<file path="src/rtl/fast_square_pkg.sv">
// ============================================================================
// fast_square_pkg : shared types and helpers for the comb-and-decimate stage
// Revision        : 1.0
// ============================================================================
`default_nettype none

package fast_square_pkg;

  typedef enum logic [1:0] {
    HEADER = 2'd0,
    BLANK  = 2'd1,
    STREAM = 2'd2
  } state_t;

  typedef enum logic [1:0] {
    SAT_NONE = 2'd0,
    SAT_HIGH = 2'd1,
    SAT_LOW  = 2'd2
  } sat_t;

  // Blanking word: only the MSB of a width-bit sample is set.
  function automatic logic [63:0] blank_word(input int width);
    return 64'd1 << (width - 1);
  endfunction

  // Classifies a wide signed value against the signed range of 'width' bits.
  function automatic sat_t saturate(input logic signed [63:0] value, input int width);
    logic signed [63:0] hi;
    hi = (64'sd1 <<< (width - 1)) - 64'sd1;
    if (value > hi) return SAT_HIGH;
    if (value < (-hi - 64'sd1)) return SAT_LOW;
    return SAT_NONE;
  endfunction

endpackage

`default_nettype wire

</file>
<file path="src/rtl/fast_square_comb_stage.sv">
// ============================================================================
// fast_square_comb_stage : one registered comb section y[n] = x[n] - x[n-D]
// Revision               : 1.0
// ============================================================================
`default_nettype none

module fast_square_comb_stage #(
  parameter int WIDTH_IN = 16,
  parameter int DELAY    = 1
) (
  input  logic                       clock,
  input  logic                       clear,
  input  logic                       bypass,
  input  logic signed [WIDTH_IN-1:0] x,
  output logic signed [WIDTH_IN:0]   y
);

  logic signed [WIDTH_IN-1:0] r_dline [DELAY];

  // Delay line keeps running in bypass so a later switch back sees real history.
  always_ff @(posedge clock) begin
    if (clear) begin
      for (int i = 0; i < DELAY; i++) r_dline[i] <= '0;
      y <= '0;
    end else begin
      r_dline[0] <= x;
      for (int i = 1; i < DELAY; i++) r_dline[i] <= r_dline[i-1];
      if (bypass) y <= (WIDTH_IN+1)'(x);
      else        y <= (WIDTH_IN+1)'(x) - (WIDTH_IN+1)'(r_dline[DELAY-1]);
    end
  end

endmodule

`default_nettype wire

</file>
<file path="src/rtl/fast_square_comb_decim.sv">
// ============================================================================
// fast_square_comb_decim : I/Q comb cascade, decimating strobe and
//                          header/blank/stream framing with restart counting
// Revision               : 1.0
// ============================================================================
`default_nettype none

module fast_square_comb_decim
  import fast_square_pkg::*;
#(
  parameter int WIDTH        = 16,
  parameter int COMB_STAGES  = 2,
  parameter int COMB_DELAY   = 1,
  parameter int DECIM        = 33,
  parameter int BLANK_FRAMES = 101,
  parameter int MOD_COUNT    = 5,
  parameter int MODW         = $clog2(MOD_COUNT)
) (
  input  logic                    clock,
  input  logic                    reset,
  input  logic                    ext_reset,
  input  logic                    comb_bypass,
  input  logic signed [WIDTH-1:0] i_in,
  input  logic signed [WIDTH-1:0] q_in,
  output logic                    data_out_strobe,
  output logic                    header,
  output logic                    blanking,
  output logic signed [WIDTH-1:0] i_out,
  output logic signed [WIDTH-1:0] q_out,
  output logic [MODW-1:0]         mod_counter
);

  localparam int CNTW = $clog2(DECIM);
  localparam int BW   = $clog2(BLANK_FRAMES + 1);
  localparam int OUTW = WIDTH + COMB_STAGES;
  localparam int NRW  = 2 * WIDTH;
  localparam logic [63:0]      BLANK_FULL = blank_word(WIDTH);
  localparam logic [WIDTH-1:0] BLANK_WORD = BLANK_FULL[WIDTH-1:0];
  localparam logic [WIDTH-1:0] SAT_MAX    = {1'b0, {(WIDTH-1){1'b1}}};
  localparam logic [WIDTH-1:0] SAT_MIN    = {1'b1, {(WIDTH-1){1'b0}}};

  logic w_clear;
  assign w_clear = reset | ext_reset;

  // ---------------------------------------------------------------- strobe
  logic [CNTW-1:0] r_div_cnt;
  logic            w_strobe_pt;

  assign w_strobe_pt     = (r_div_cnt == CNTW'(DECIM - 1));
  assign data_out_strobe = w_strobe_pt & ~w_clear;

  always_ff @(posedge clock) begin
    if (w_clear || w_strobe_pt) r_div_cnt <= '0;
    else                        r_div_cnt <= r_div_cnt + CNTW'(1);
  end

  // ---------------------------------------------------------------- combs
  // Taps are carried sign-extended at full output width; each stage only
  // consumes the low bits that its growing width actually needs.
  logic signed [OUTW-1:0] w_i_tap [COMB_STAGES+1];
  logic signed [OUTW-1:0] w_q_tap [COMB_STAGES+1];

  assign w_i_tap[0] = OUTW'(i_in);
  assign w_q_tap[0] = OUTW'(q_in);

  for (genvar k = 0; k < COMB_STAGES; k++) begin : g_comb
    logic signed [WIDTH+k:0] w_i_y;
    logic signed [WIDTH+k:0] w_q_y;

    fast_square_comb_stage #(.WIDTH_IN(WIDTH + k), .DELAY(COMB_DELAY)) u_i_stage (
      .clock  (clock),
      .clear  (w_clear),
      .bypass (comb_bypass),
      .x      (w_i_tap[k][WIDTH+k-1:0]),
      .y      (w_i_y)
    );

    fast_square_comb_stage #(.WIDTH_IN(WIDTH + k), .DELAY(COMB_DELAY)) u_q_stage (
      .clock  (clock),
      .clear  (w_clear),
      .bypass (comb_bypass),
      .x      (w_q_tap[k][WIDTH+k-1:0]),
      .y      (w_q_y)
    );

    assign w_i_tap[k+1] = OUTW'(w_i_y);
    assign w_q_tap[k+1] = OUTW'(w_q_y);
  end

  sat_t             w_i_dir, w_q_dir;
  logic [WIDTH-1:0] w_i_sat, w_q_sat;

  assign w_i_dir = saturate(64'(w_i_tap[COMB_STAGES]), WIDTH);
  assign w_q_dir = saturate(64'(w_q_tap[COMB_STAGES]), WIDTH);

  always_comb begin
    w_i_sat = w_i_tap[COMB_STAGES][WIDTH-1:0];
    w_q_sat = w_q_tap[COMB_STAGES][WIDTH-1:0];
    if (w_i_dir == SAT_HIGH)     w_i_sat = SAT_MAX;
    else if (w_i_dir == SAT_LOW) w_i_sat = SAT_MIN;
    if (w_q_dir == SAT_HIGH)     w_q_sat = SAT_MAX;
    else if (w_q_dir == SAT_LOW) w_q_sat = SAT_MIN;
  end

  // ---------------------------------------------------------------- FSM
  state_t          r_state, w_state_nxt;
  logic [BW-1:0]   r_blank_cnt, w_blank_nxt;
  logic [NRW-1:0]  r_num_resets, w_num_nxt;
  logic [MODW-1:0] r_mod, w_mod_nxt;

  always_ff @(posedge clock) begin
    if (ext_reset) begin
      r_state      <= HEADER;
      r_blank_cnt  <= '0;
      r_num_resets <= '0;
      r_mod        <= '0;
    end else if (reset) begin
      r_state     <= HEADER;
      r_blank_cnt <= '0;
    end else begin
      r_state      <= w_state_nxt;
      r_blank_cnt  <= w_blank_nxt;
      r_num_resets <= w_num_nxt;
      r_mod        <= w_mod_nxt;
    end
  end

  always_comb begin
    w_state_nxt = r_state;
    w_blank_nxt = r_blank_cnt;
    w_num_nxt   = r_num_resets;
    w_mod_nxt   = r_mod;
    if (w_strobe_pt) begin
      case (r_state)
        HEADER: begin
          w_state_nxt = BLANK;
          w_num_nxt   = r_num_resets + NRW'(1);
          w_mod_nxt   = (r_mod == MODW'(MOD_COUNT - 1)) ? '0 : r_mod + MODW'(1);
        end
        BLANK: begin
          if (r_blank_cnt == BW'(BLANK_FRAMES - 1)) begin
            w_state_nxt = STREAM;
            w_blank_nxt = '0;
          end else begin
            w_blank_nxt = r_blank_cnt + BW'(1);
          end
        end
        default: ;
      endcase
    end
  end

  always_comb begin
    header   = 1'b0;
    blanking = 1'b0;
    i_out    = w_i_sat;
    q_out    = w_q_sat;
    case (r_state)
      HEADER: begin
        header = 1'b1;
        i_out  = r_num_resets[WIDTH-1:0];
        q_out  = r_num_resets[NRW-1:WIDTH];
      end
      BLANK: begin
        blanking = 1'b1;
        i_out    = BLANK_WORD;
        q_out    = BLANK_WORD;
      end
      default: ;
    endcase
  end

  assign mod_counter = r_mod;

endmodule

`default_nettype wire

</file>
<file path="config.mk">
export PLATFORM = ihp-sg13g2
export DESIGN_NAME = fast_square_comb_decim
export DESIGN_NICKNAME = d
export VERILOG_FILES = /design/src/rtl/fast_square_pkg.sv /design/src/rtl/fast_square_comb_stage.sv /design/src/rtl/fast_square_comb_decim.sv
export SDC_FILE = /design/constraint.sdc
export NUM_CORES = 1
export LEC_CHECK = 0
export ABC_AREA = 1
export BUFFER_PORTS_ARGS = -buffer_cell sg13g2_buf_4
export CAP_MARGIN = 20
export CORE_ASPECT_RATIO = 0.6
export CORE_MARGIN = 20
export CORE_UTILIZATION = 50
export CTS_BUF_LIST = sg13g2_buf_16
export DETAILED_ROUTE_END_ITERATION = 12
export GPL_TIMING_DRIVEN = 0
export PLACE_DENSITY = 0.7
export SLEW_MARGIN = 20
export SYNTH_ARGS = -nofsm -noshare
export SYNTH_HDL_FRONTEND = slang
export SYNTH_SLANG_ARGS = --single-unit
</file>
<file path="constraint.sdc">
create_clock -name clock -period 3.6 [get_ports clock]
set_input_delay 0.18 -clock clock [delete_from_list [all_inputs] [get_ports clock]]
set_output_delay 0.18 -clock clock [all_outputs]
set_load 0.005 [all_outputs]
</file>
Word-level counts from Yosys, hierarchy flattened
Memory sizes are Yosys's and may differ from the RTL's.
Cells that the tools add are included.
{"block": "word_totals", "regBits": 120, "ramBits": 66, "out_inout_bits": 38, "wordCells": 90, "mem_count": 4}
{"name": "g_comb[1].u_i_stage.r_dline", "depth": 1, "width": 17, "read_ports": 1, "rd_ports_with_merged_regs": 0, "wr": 1, "line_no": "fast_square_comb_stage.sv:18", "text": "logic signed [WIDTH_IN-1:0] r_dline [DELAY];"}
{"name": "g_comb[1].u_q_stage.r_dline", "depth": 1, "width": 17, "read_ports": 1, "rd_ports_with_merged_regs": 0, "wr": 1, "line_no": "fast_square_comb_stage.sv:18"}
{"name": "g_comb[0].u_i_stage.r_dline", "depth": 1, "width": 16, "read_ports": 1, "rd_ports_with_merged_regs": 0, "wr": 1, "line_no": "fast_square_comb_stage.sv:18"}
{"name": "g_comb[0].u_q_stage.r_dline", "depth": 1, "width": 16, "read_ports": 1, "rd_ports_with_merged_regs": 0, "wr": 1, "line_no": "fast_square_comb_stage.sv:18"}
{"block": "classes", "add_sub_neg": 8, "n_lt_le_gt_ge": 4, "n_eq_ne": 9, "n_mux": 41, "bitwise_logic": 4, "reduce_logical": 11}
{"cell": "two-way mux 16 bit", "count": 6}
{"cell": "two-way mux 17 bit", "count": 4}
{"cell": "case mux 16 bit (2 select lines)", "count": 2}
{"cell": "greater-than comparator 18 x 16 -> 1 bit, second input constant", "count": 2}
{"cell": "< comparator 18 x 16 -> 1 bit, second input constant", "count": 2}
{"cell": "two-way mux 18 bit", "count": 2}
{"cell": "subtractor 17 x 17 -> 18 bit", "count": 2}
{"cell": "OR reduction 17 bit", "count": 2}
{"cell": "subtractor 16 x 16 -> 17 bit", "count": 2}
{"cell": "adder 32 x 1 -> 32 bit, second input constant", "count": 1}
{"cell": "OR reduction 16 bit", "count": 2}
{"cell": "two-way mux 2 bit", "count": 9}
{"cell": "two-way mux 1 bit", "count": 15}
{"cell": "adder 7 x 1 -> 7 bit, second input constant", "count": 1}
{"cell": "== test 7 bit, second input constant", "count": 1}
{"cell": "two-way mux 7 bit", "count": 1}
{"cell": "adder 6 x 1 -> 6 bit, second input constant", "count": 1}
{"cell": "== test 2 x 1 -> 1 bit, second input constant", "count": 3}
{"cell": "== test 6 bit, second input constant", "count": 1}
{"cell": "AND reduction 3 bit", "count": 2}
{"cell": "== test 2 bit, second input constant", "count": 2}
{"cell": "case mux 2 bit (2 select lines)", "count": 1}
{"cell": "adder 3 x 1 -> 3 bit, second input constant", "count": 1}
{"cell": "== test 3 bit, second input constant", "count": 1}
{"cell": "10 further kinds", "count": 11}

Depth between registers and ports, before layout
Gate-level depths: netlist (run 1).
{"block": "depth", "word_depth": 9, "ltp_mapped": 24, "mapped_depth_nobuf": 24}

Hierarchy
A second synthesis (run 1) with hierarchy kept.
{"block": "unflattened", "hier_cells": 1288, "area_unflattened_um2": 18563.5}
{"module": "fast_square_comb_stage at g_comb[1].u_i_stage ...", "instances": 2, "cells_per_inst": 241, "area_each_um2": 3506.8, "seq_area_each_um2": 1714.6}
{"module": "fast_square_comb_stage at g_comb[0].u_i_stage ...", "instances": 2, "cells_per_inst": 211, "area_each_um2": 3213.0, "seq_area_each_um2": 1616.6}
{"module": "fast_square_comb_decim", "instances": 1, "cells_per_inst": 384, "area_each_um2": 5123.8, "seq_area_each_um2": 2449.4}

Worst setup path before layout (run 1)
OpenSTA, ideal clock, no wires.
{"block": "synth_path", "path_type": "reg-to-reg", "start": "register r_div_cnt[2]", "end": "register r_num_resets[17]", "arrival_time_ns": 1.751, "t_required_ns": 3.474, "setup_slack_ns": 1.724, "stages_incl_launch_ff": 21, "path_buffers": 1, "path_cell_list": "dfrbpq_1 > nor2_2 > nand4_1 > buf_4 > nor2_2 > nand3_1 > nor3_2 > nand2_2 > nor3_2 > and2_2 > nand2_2 > nor2_2 > nand2_2 > nor2_2 > nand2_2 > nor3_2 > and2_2 > nand2_2 > nor2_2 > nor2_1 > nor3_2"}
{"element": "from (decl)", "line_no": "fast_square_comb_decim.sv:46", "text": "logic [CNTW-1:0] r_div_cnt;"}
{"element": "from (signal assigned)", "line_no": "fast_square_comb_decim.sv:54", "text": "else r_div_cnt <= r_div_cnt + CNTW'(1);"}
{"element": "to (signal assigned)", "line_no": "fast_square_comb_decim.sv:123", "text": "r_num_resets <= w_num_nxt;"}
{"element": "to (decl)", "line_no": "fast_square_comb_decim.sv:108", "text": "logic [NRW-1:0] r_num_resets, w_num_nxt;"}

==> flow_metrics.py, run 1 <==
metrics = {
    "sta": {
        "setup_viol": 0,
        "maxSlewViolCount": 0,
        "fin_setup_tns_ps": 0,
        "rsz0062_at_grt": "no",
        "drv_fanout": 1,
        "hold_ws_ps": 62.0,
        "fmax_mhz": 450,
        "worst_pin_slew_ps": 317,
        "finalHoldViolCount": 0,
        "skew_ps": 6.33,
        "min_period_ps": 2220,
        "relSlewSlack_pct": 87.4,
        "fin_crit_sh_pct": 61.7,
    },
    "global_routing": {
        "grt_max_degree": 17,
        "busiest_layer": "Metal2",
        "antenna_found_initial": 0,
        "use_metal4_pct": 0,
        "use_metal3_pct": 15.9,
        "track_usage_pct": 8.65,
        "grt_overflow": 0,
        "grt_util_metal2_pct": 19.1,
        "grt_pass1_vias": 8658,
        "grt_first_pass_wirelength_um": 53600,
    },
    "floorplanning": {
        "die_h_um": 187,
        "ios": 74,
        "die-area_um2": 53200,
        "rows": 38,
        "die_width_um": 285,
        "core_area_um2": 35100,
        "taps": 0,
        "initial_core_util_pct": 51.3,
    },
    "clock_network": {
        "post_cts_resized": 0,
        "clock_latency_ps": 290,
        "clk_pin_slew_worst_paths_ps": 20,
        "cts_inserted_buffers": 49,
        "cts_sinks": 186,
        "clockBufferDepth": 3,
        "h-tree-depth": 5,
        "post-cts-setup-buffer-count": 0,
        "cts_root_buffer": "buf_16",
        "cts_hold_buf": 0,
        "tritoncts": "built",
    },
    "power": {
        "leakagePower_uw": 0.915,
        "p_per_area_nw_per_um2": 264,
        "ir_drop_v": 0.00385,
    },
    "run": {
        "maxCapViolCount": 0,
    },
    "placement": {
        "portBuffers": 71,
        "dp_hpwl_um": 27000,
        "routabilityCongestion": 0.494,
    },
    "route": {
        "ant_nets": 0,
        "drt_first_pass_iters": 4,
        "via_count": 8409,
        "avgRoutedWirePerCell_um": 21.2,
        "routed_wl_um": 33800,
        "drtIter0Drc": 356,
        "vias_per_cell": 5.27,
        "drc": 0,
    },
    "final_layout": {
        "fillers": 1728,
        "final_nets": 1628,
        "drive_gt1_share_pct": 8.83,
        "num_antenna_cells": 0,
        "area_growth_pct": 27.1,
    },
    "worst_setup_path": {
        "cp-start-kind": "flip-flop",
        "critical_path_class": "flip-flop to flip-flop",
        "slowest_stage": "nor3_2",
        "critical_path_required_ps": 3760,
        "crit_path_max_incr_delay_ps": 210,
        "cp_cell_sequence": "nor2_2 -> nand4_1 -> buf_4 -> nor2_2 -> nand3_1 -> nor3_2 -> nand2_2 -> nor3_2 -> and2_2 -> nand2_2 -> nor2_2 -> nand2_2 -> nor2_2 -> nand2_2 -> nor3_2 -> and2_2 -> nand2_2 -> nor2_2 -> nor2_1 -> nor3_2",
        "crit_fanout": 5,
        "cp.arrival_ps": 2380,
        "worst_setup_path_end_kind": "flip-flop",
    },
    "synth": {
        "yosysUniqueCellTypes": 27,
        "synth_most_common_cell": "inv_1",
        "ys_top_cells_by_area": "dfrbpq_1 (51%), nor2_1 (7.4%), inv_1 (6.6%), nand2_1 (6.5%), xnor2_1 (5.6%)",
        "netlist.area_leader.share_pct": 50.7,
        "ys_seq_area_share_pct": 50.7,
        "synth_common_cells": "inv_1 (218), dfrbpq_1 (186), nor2_1 (183)",
        "synth_area_um2": 18000,
        "ys_ff_latch": 186,
        "avgSynthCellArea_um2": 14.4,
        "yosysWarnings": 1,
        "ys.flop_type": "dfrbpq_1",
        "yosysTopAreaCell": "dfrbpq_1",
        "syn_inst": 1251,
    },
    "min_path": {
        "hold_path_class": "input port to flip-flop",
    },
    "outcome": {
        "outcome": "finished, violations left",
        "failed_checks": "fanout limit",
    },
}
-- per-layer routing --
metal / vias up / wire (um)
Metal4: 0 / 787
Metal1: 4620 / -
Metal2: 3643 / 16100
Metal5: - / 0
Metal3: 146 / 17000
-- sequential cells by signal, summed over array words and instances, names as in the netlist --
signal                    count
g_comb.u_q_stage.r_dline     33
g_comb.u_i_stage.y           35
r_div_cnt                     6
g_comb.u_i_stage.r_dline     33
g_comb.u_q_stage.y           35
r_state                       2
r_blank_cnt                   7
mod_counter                   3
r_num_resets                 32
-- worst max-delay path: cells and delay by family, from the launching register on --
| family | cells | cell delay (ps) |
|---|---|---|
| and+or+nand+nor | 19 | 1800 |
| DFF | 1 | 190 |
| buffers and inverters | 1 | 120 |
-- through the flow --
stage	power (uW)	std cells	utilization, %	setup slack, ps	instance area (um2)
2_1_floorplan	3210	1436	-	1720	19300
3_3_place_gp	3300	1507	58.0	1470	20400
3_5_place_dp	3320	1541	58.7	1420	20600
4_1_cts	6070	1596	65.1	1400	22900
5_1_grt	6220	1596	65.1	1160	22900
6_report	6040	1596	65.1	1380	22900
-- cells by family (layout without fill, tap and decap cells) --
group / Yosys count / after routing / synth area share (%)
AOI/OAI and AO/OA: 197 / 197 / 10.7
and+or+nand+nor: 527 / 527 / 23.6
buffers and inverters: 255 / 415 / 8.14
xor gates and xnor gates: 85 / 85 / 6.86
DFF: 186 / 186 / 50.7
other: 1 / 186 / 0.0404
-- layout by cell type, fill, tap and decap left out, types with 7 or more instances in the layout --
master / netlist / layout
o21ai_1: 79 / 79
nand3_1: 33 / 33
buf_1: 35 / 69
nor4_1: 8 / 8
a22oi_1: 71 / 71
nor2_1: 183 / 183
nor3_1: 47 / 47
and2_1: 7 / 7
buf_16: 0 / 49
buf_4: 1 / 72
xor2_1: 15 / 15
nor2b_1: 28 / 28
nand2b_1: 30 / 30
inv_1: 218 / 224
dfrbpq_1: 186 / 186
tiehi: 1 / 186
a21oi_1: 46 / 46
nand2_1: 162 / 162
xnor2_1: 70 / 70
nor2_2: 8 / 8
-- where the power goes --
part | switching, uW | internal, uW
logic | 234 | 149
registers | 32.4 | 2890
clock network | 755 | 1980
-- layout make-up --
class	instances	area, um2	area share [%]
Sequential cell	186	9110	39.9
Multi-Input combinational cell	809	7400	32.4
Clock buffer	49	2220	9.72
Tie cell	186	1350	5.90
Timing Repair Buffer	105	1280	5.59
Inverter	218	1190	5.19
Buffer	37	278	1.21
Clock inverter	6	32.7	0.143
-- final timing paths --
kind / from / end / slack [ps] / cells after the start
hold reg to reg: r_div_cnt[0] / r_div_cnt[0] / 280 / 1
setup / recovery: r_div_cnt[0] / r_num_resets[17] / 1380 / 20
hold / removal: q_in[1] / g_comb[0].u_q_stage.r_dline[0][1] / 60 / 2
setup reg to reg: r_div_cnt[0] / r_num_resets[17] / 1380 / 20
No activity file was read; power rests on OpenSTA's default activity.
==> run 2, diff against run 1 <==
PLACE_DENSITY = 0.73   (was 0.7)
clock period = 2.03 ns   (was 3.6 ns; I/O delays follow)
==> run 2 against run 1 <==
Compared with the run above:
- the run ends with fanout limit, setup timing unresolved
- clock skew rose by 3.5 ps
- worst setup slack got worse by 1600 ps
- non-clock buffer count rose by 147
- maximum frequency fell by 0.31%
- register-to-register slack got worse by 1600 ps
- clock power rose by 78%
- cell count rose by 9.2%
- critical path type unchanged
- largest power group unchanged
- highest routed layer is now Metal5
==> flow_metrics.py, run 2 (synthesis gave the netlist of run 1 again) <==
metrics = {
    "final_layout": {
        "final_cell_area_um2": 24500,
        "regArea_um2": 9130,
        "num_antenna_cells": 0,
        "drive_gt1_share_pct": 13.2,
        "final_common_cell": "inv_1",
        "area_growth_pct": 36.4,
        "final_nets": 1775,
        "stdcell_count": 1743,
        "multi_input_area_um2": 7700,
        "fin_util_pct": 69.9,
        "mostFrequentLayoutCells": "inv_1 (220), tiehi (186), buf_1 (184)",
        "largestRegisters": "g_comb.u_i_stage.y (35), g_comb.u_q_stage.y (35)",
        "fillers": 1627,
    },
    "min_path": {
        "hold_path_class": "input port to flip-flop",
        "whs_path_depth": 3,
        "holdCritStartpoint": "q_in[13]",
        "min_to": "g_comb[0].u_q_stage.r_dline[0][13]",
    },
    "sta": {
        "fmax_mhz": 449,
        "min_period_ps": 2230,
        "rsz0062_at_grt": "yes",
        "setup_viol": 8,
        "fin_crit_sh_pct": 110,
        "maxSlewViolCount": 0,
        "worst_pin_slew_ps": 301,
        "layout_setup_ws_ps": -200,
        "fin_setup_tns_ps": -844,
        "relSlewSlack_pct": 88.0,
        "finalHoldViolCount": 0,
        "skew_ps": 9.86,
        "drv_fanout": 1,
    },
    "clock_network": {
        "h-tree-depth": 5,
        "cts_sinks": 186,
        "tritoncts": "built",
        "clk_pin_slew_worst_paths_ps": 20,
        "cts_root_buffer": "buf_16",
        "cts_inserted_buffers": 49,
        "clock_latency_ps": 290,
        "clockBufferDepth": 3,
    },
    "route": {
        "vias_per_cell": 5.33,
        "metal2_length_um": 18400,
        "ant_nets": 0,
        "drtIter0Drc": 527,
        "route.metal4.wl_um": 2150,
        "via_count": 9291,
        "avgRoutedWirePerCell_um": 22.0,
        "routed-wl-metal3_um": 17800,
        "drc": 0,
        "routed_wl_um": 38400,
        "drt_first_pass_iters": 5,
    },
    "floorplanning": {
        "ios": 74,
        "core_area_um2": 35100,
        "taps": 0,
        "rows": 38,
        "initial_core_util_pct": 51.3,
        "die_width_um": 285,
        "die-area_um2": 53200,
        "die_h_um": 187,
    },
    "worst_setup_path": {
        "cp-start-kind": "flip-flop",
        "worst_setup_path_end_kind": "flip-flop",
        "r2r_start": "g_comb[1].u_q_stage.r_dline[0][1]",
        "r2r.worst_path.cells": 25,
        "critical_path_required_ps": 2180,
        "cp.arrival_ps": 2380,
        "critical_path_class": "flip-flop to flip-flop",
        "reg2reg_slack_ps": -200,
        "r2r-end": "g_comb[1].u_q_stage.y[3]",
        "crit_fanout": 2,
    },
    "global_routing": {
        "grt_util_metal2_pct": 20.2,
        "use_metal4_pct": 0.0588,
        "busiest_layer": "Metal2",
        "grt_pass1_vias": 8864,
        "grt_max_degree": 17,
        "use_metal3_pct": 15.8,
        "grt_first_pass_wirelength_um": 54900,
        "grt_overflow": 0,
        "track_usage_pct": 8.89,
        "antenna_found_initial": 0,
    },
    "power": {
        "ir_drop_v": 0.00738,
        "leakagePower_uw": 0.834,
        "p_per_area_nw_per_um2": 445,
    },
    "placement": {
        "portBuffers": 71,
        "dp_hpwl_um": 27200,
        "dp.cells": 1541,
        "routabilityCongestion": 0.497,
        "post_dp_cell_area_um2": 20600,
    },
    "run": {
        "maxCapViolCount": 0,
    },
    "outcome": {
        "failed_checks": "fanout limit, setup timing",
        "outcome": "finished, violations left",
    },
}
## run 2: changes by cell type in the layout (fill, tap and decap cells not counted), moves of 10 or more
cell | previous run | this run
nor2_1 | 183 | 168
dfrbpq_2 | 0 | 10
dlygate4sd3_1 | 0 | 30
dfrbpq_1 | 186 | 176
buf_1 | 69 | 184
nand2_1 | 162 | 115
nor2_2 | 8 | 23
nand2_2 | 5 | 52
## run 2: worst max-delay path: stages, from the launching register on
cell and delay, ps:
dfrbpq_2 190, xnor2_1 150, buf_1 120, nand2_2 60, nand2_2 60, buf_1 80
buf_1 70, buf_1 70, buf_1 60, buf_1 70, buf_1 80, buf_1 70
buf_1 60, buf_1 70, buf_1 70, buf_1 70, buf_1 60, buf_1 70
buf_1 70, buf_1 70, buf_1 80, buf_1 80, nand2b_1 70, o21ai_1 60
xnor2_1 120, a22oi_1 80
## run 2: power by group
part / total (uW) / switching (uW) / internal (uW)
clock: 4860 / 1360 / 3500
combinational: 869 / 499 / 370
sequential: 5190 / 57.9 / 5140
total: 10900 / 1910 / 9010
## run 2: layout make-up
| class | instances | area share, % |
|---|---|---|
| inverters | 218 | 4.87 |
| plain buffers | 37 | 1.13 |
| repair buffers | 252 | 10.7 |
| tie cells | 186 | 5.50 |
| clock inverters | 6 | 0.133 |
| multi-input cells | 809 | 31.4 |
| flip-flops and latches | 186 | 37.2 |
| clock buffers | 49 | 9.06 |
## run 2: worst max path at each step
stage / end / start / cells past startpoint
after floorplan: r_num_resets[17] / r_div_cnt[2] / 20
after global placement: r_num_resets[17] / r_div_cnt[2] / 20
after detailed placement: r_num_resets[17] / r_div_cnt[0] / 20
after CTS: r_num_resets[24] / r_num_resets[3] / 16
after global routing: g_comb[1].u_q_stage.y[1] / g_comb[1].u_q_stage.r_dline[0][1] / 25
final: g_comb[1].u_q_stage.y[3] / g_comb[1].u_q_stage.r_dline[0][1] / 25
## run 2: timing repair
action / 4_1_cts / 5_1_grt
hold buffers: 30 / 1
setup buffers: 13 / 109
pin swaps: 12 / 31
hold endpoints to repair: 31 / 1
setup endpoints to repair: 9 / 26
gates resized for setup: 6 / 85
## run 2: routing by layer
| metal | vias up | part of all wire, % |
|---|---|---|
| Metal5 | - | 0.034 |
| Metal4 | 4 | 5.6 |
| Metal3 | 353 | 46 |
| Metal2 | 4031 | 48 |
| Metal1 | 4903 | - |
## run 2: metrics by stage
stage          hold WS, ps  setup slack (ps)  power, uW
2_1_floorplan          192               154       5690
3_3_place_gp           270             -90.0       5840
3_5_place_dp           273              -190       5890
4_1_cts              0.168              1.13      10800
5_1_grt               11.6              -351      11200
6_report              43.2              -200      10900
==> run 3, diff against run 2 <==
ABC_AREA = unset   (was 1)
CTS_BUF_LIST = sg13g2_buf_4   (was sg13g2_buf_16)
PLACE_DENSITY = 0.72   (was 0.73)
==> run 3 against run 2 <==
Compared with the run above:
- the run still ends with fanout limit, setup timing unresolved
- sequential power decreased by 1%
- routed wire length decreased by 1.3%
- core utilization decreased by 5.8 points
- hold slack got worse by 8.3 ps
- die area increased by 6.3%
- highest routed layer unchanged
==> flow_metrics.py, run 3 <==
metrics = {
    "clock_network": {
        "cts_root_buffer": "buf_4",
        "cts_inserted_buffers": 49,
        "clk_pin_slew_worst_paths_ps": 40,
        "clock_latency_ps": 400,
        "cts_sinks": 186,
        "clockBufferDepth": 3,
        "tritoncts": "built",
        "h-tree-depth": 5,
    },
    "final_layout": {
        "area_growth_pct": 23.9,
        "mostFrequentLayoutCells": "nor2_1 (242), tiehi (186), dfrbpq_1 (167)",
        "largestRegisters": "g_comb.u_i_stage.y (35), g_comb.u_q_stage.y (35)",
        "num_antenna_cells": 0,
        "drive_gt1_share_pct": 11.7,
        "fillers": 1902,
        "final_cell_area_um2": 24000,
        "final_nets": 1756,
        "final_common_cell": "nor2_1",
        "stdcell_count": 1724,
    },
    "global_routing": {
        "antenna_found_initial": 0,
        "grt_max_degree": 17,
        "grt_overflow": 0,
        "track_usage_pct": 8.71,
        "grt_pass1_vias": 9299,
        "grt_first_pass_wirelength_um": 58200,
    },
    "worst_setup_path": {
        "worst_setup_path_end_kind": "flip-flop",
        "cp-start-kind": "flip-flop",
        "r2r_start": "g_comb[1].u_q_stage.r_dline[0][0]",
        "critical_path_class": "flip-flop to flip-flop",
        "r2r.worst_path.cells": 15,
        "critical_path_required_ps": 2310,
        "r2r-end": "g_comb[1].u_q_stage.y[16]",
        "reg2reg_slack_ps": -110,
        "crit_fanout": 4,
        "cp.arrival_ps": 2420,
    },
    "synth": {
        "synth_most_common_cell": "nor2_1",
        "syn_inst": 1284,
        "ys.flop_type": "dfrbpq_1",
        "ys_seq_area_share_pct": 47.0,
        "yosysTopAreaCell": "dfrbpq_1",
        "yosysWarnings": 1,
        "netlist.area_leader.share_pct": 47.0,
        "synth_compound_area_share_pct": 8.95,
        "yosysUniqueCellTypes": 34,
        "synth_common_cells": "nor2_1 (247), dfrbpq_1 (186), nand2_1 (99)",
        "synthSimpleGateAreaFrac_pct": 28.0,
        "ys_top_cells_by_area": "dfrbpq_1 (47%), nor2_1 (9.3%), xnor2_1 (7.3%), o21ai_1 (4.3%), nand2_1 (3.7%)",
        "yosys.area_share.xor_xnor_pct": 10.9,
        "ys_ff_latch": 186,
        "synth_comb_area_leader": "simple AND/OR/NAND/NOR gates",
        "muxShareOfSynthArea_pct": 0.562,
        "synth_area_um2": 19400,
        "avgSynthCellArea_um2": 15.1,
    },
    "placement": {
        "dp.cells": 1573,
        "routabilityCongestion": 0.476,
        "dp_hpwl_um": 28900,
        "post_dp_cell_area_um2": 21900,
        "portBuffers": 66,
    },
    "sta": {
        "finalHoldViolCount": 0,
        "setup_viol": 9,
        "rsz0062_at_grt": "yes",
        "maxSlewViolCount": 0,
        "relSlewSlack_pct": 88.3,
        "min_period_ps": 2140,
        "fin_crit_sh_pct": 106,
        "fmax_mhz": 466,
        "skew_ps": 10.7,
        "layout_setup_ws_ps": -114,
        "drv_fanout": 1,
        "worst_pin_slew_ps": 294,
    },
    "run": {
        "maxCapViolCount": 0,
    },
    "route": {
        "drc": 0,
        "route.metal4.wl_um": 1200,
        "routed_wl_um": 37900,
        "avgRoutedWirePerCell_um": 22.0,
        "drtIter0Drc": 522,
        "via_count": 9349,
        "metal2_length_um": 18600,
        "drt_first_pass_iters": 5,
        "ant_nets": 0,
        "routed-wl-metal3_um": 18000,
        "vias_per_cell": 5.42,
    },
    "floorplanning": {
        "rows": 39,
        "initial_core_util_pct": 51.7,
        "core_area_um2": 37400,
        "taps": 0,
        "die-area_um2": 56600,
        "die_h_um": 192,
        "die_width_um": 294,
        "ios": 74,
    },
    "min_path": {
        "min_to": "r_num_resets[0]",
        "holdCritStartpoint": "ext_reset",
        "whs_path_depth": 3,
        "hold_path_class": "input port to flip-flop",
    },
    "power": {
        "p_per_area_nw_per_um2": 317,
        "leakagePower_uw": 0.965,
        "ir_drop_v": 0.00599,
    },
    "outcome": {
        "failed_checks": "fanout limit, setup timing",
        "outcome": "finished, violations left",
    },
}
==> run 3: how the worst max path moves through the flow <==
stage                                           end  slack [ps]                               from  cells after the start
after floorplan                    r_num_resets[31]        -100                    r_num_resets[6]                     14
after global routing               r_num_resets[31]        -260                    r_num_resets[4]                     13
after CTS                          r_num_resets[31]        -100                    r_num_resets[6]                     13
after global placement             r_num_resets[31]        -380                    r_num_resets[3]                     13
after detailed placement           r_num_resets[31]        -440                         r_state[1]                     15
final                     g_comb[1].u_q_stage.y[16]        -110  g_comb[1].u_q_stage.r_dline[0][0]                     15
==> run 3: kinds of logic after synthesis <==
kind of cell,after synthesis
other cells,1
compound gates,177
buf+inv,131
flops,186
simple gates,638
mux,6
xor+xnor,145
==> run 3: what timing repair did <==
item | 4_1_cts | 5_1_grt
hold buffers | 33 | 0
gates resized for setup | 20 | 47
setup buffers | 36 | 34
hold endpoints to repair | 67 | 0
endpoints found under the setup margin | 20 | 33
pin swaps | 21 | 45
==> run 3: layout make-up <==
cell class                      instances  area [um2]  share of cell area [%]
Tie cell                              186        1350                    5.63
Sequential cell                       186        9150                    38.1
Clock buffer                           49         711                    2.96
Clock inverter                          6        32.7                   0.136
Inverter                               59         327                    1.36
Timing Repair Buffer                  203        2290                    9.56
Buffer                                 69         504                    2.10
Multi-Input combinational cell        966        9630                    40.1
==> run 3: stage by stage <==
stage	setup WS (ps)	setup TNS [ps]	util, %	power, uW	hold WS (ps)
CTS	-100	-297	62.9	7610	17.5
floorplan	-99.4	-152	-	5610	188
global route	-255	-2540	64.1	7890	21.1
global placement	-382	-2020	57.9	5760	265
finish	-114	-439	64.1	7620	34.9
detailed placement	-438	-2980	58.6	5800	250
==> run 3: metal layers <==
| metal | global-route usage (%) | vias up | part of all wire [%] |
|---|---|---|---|
| Metal1 | - | 5023 | - |
| Metal2 | 19.6 | 4064 | 49 |
| Metal3 | 15.6 | 256 | 48 |
| Metal4 | 0.0848 | 6 | 3.2 |
| Metal5 | 0 | - | 0.22 |
==> run 3: power breakdown <==
part           internal, uW  switching [uW]  total (uW)
Clock                   892             876        1770
Combinational           319             412         731
Sequential             5070            49.6        5120
==> run 3: critical path, stage by stage, from the launching register on <==
cell      delay [ps]
dfrbpq_1         180
nor2b_2          100
a221oi_1         220
or3_1            160
a21oi_2           70
o21ai_1          100
buf_2            110
a221oi_1          40
buf_2            120
nor4_2           180
a221oi_1          80
o21ai_1          110
buf_2            120
mux2_1           180
a21oi_2           70
mux2_1           170
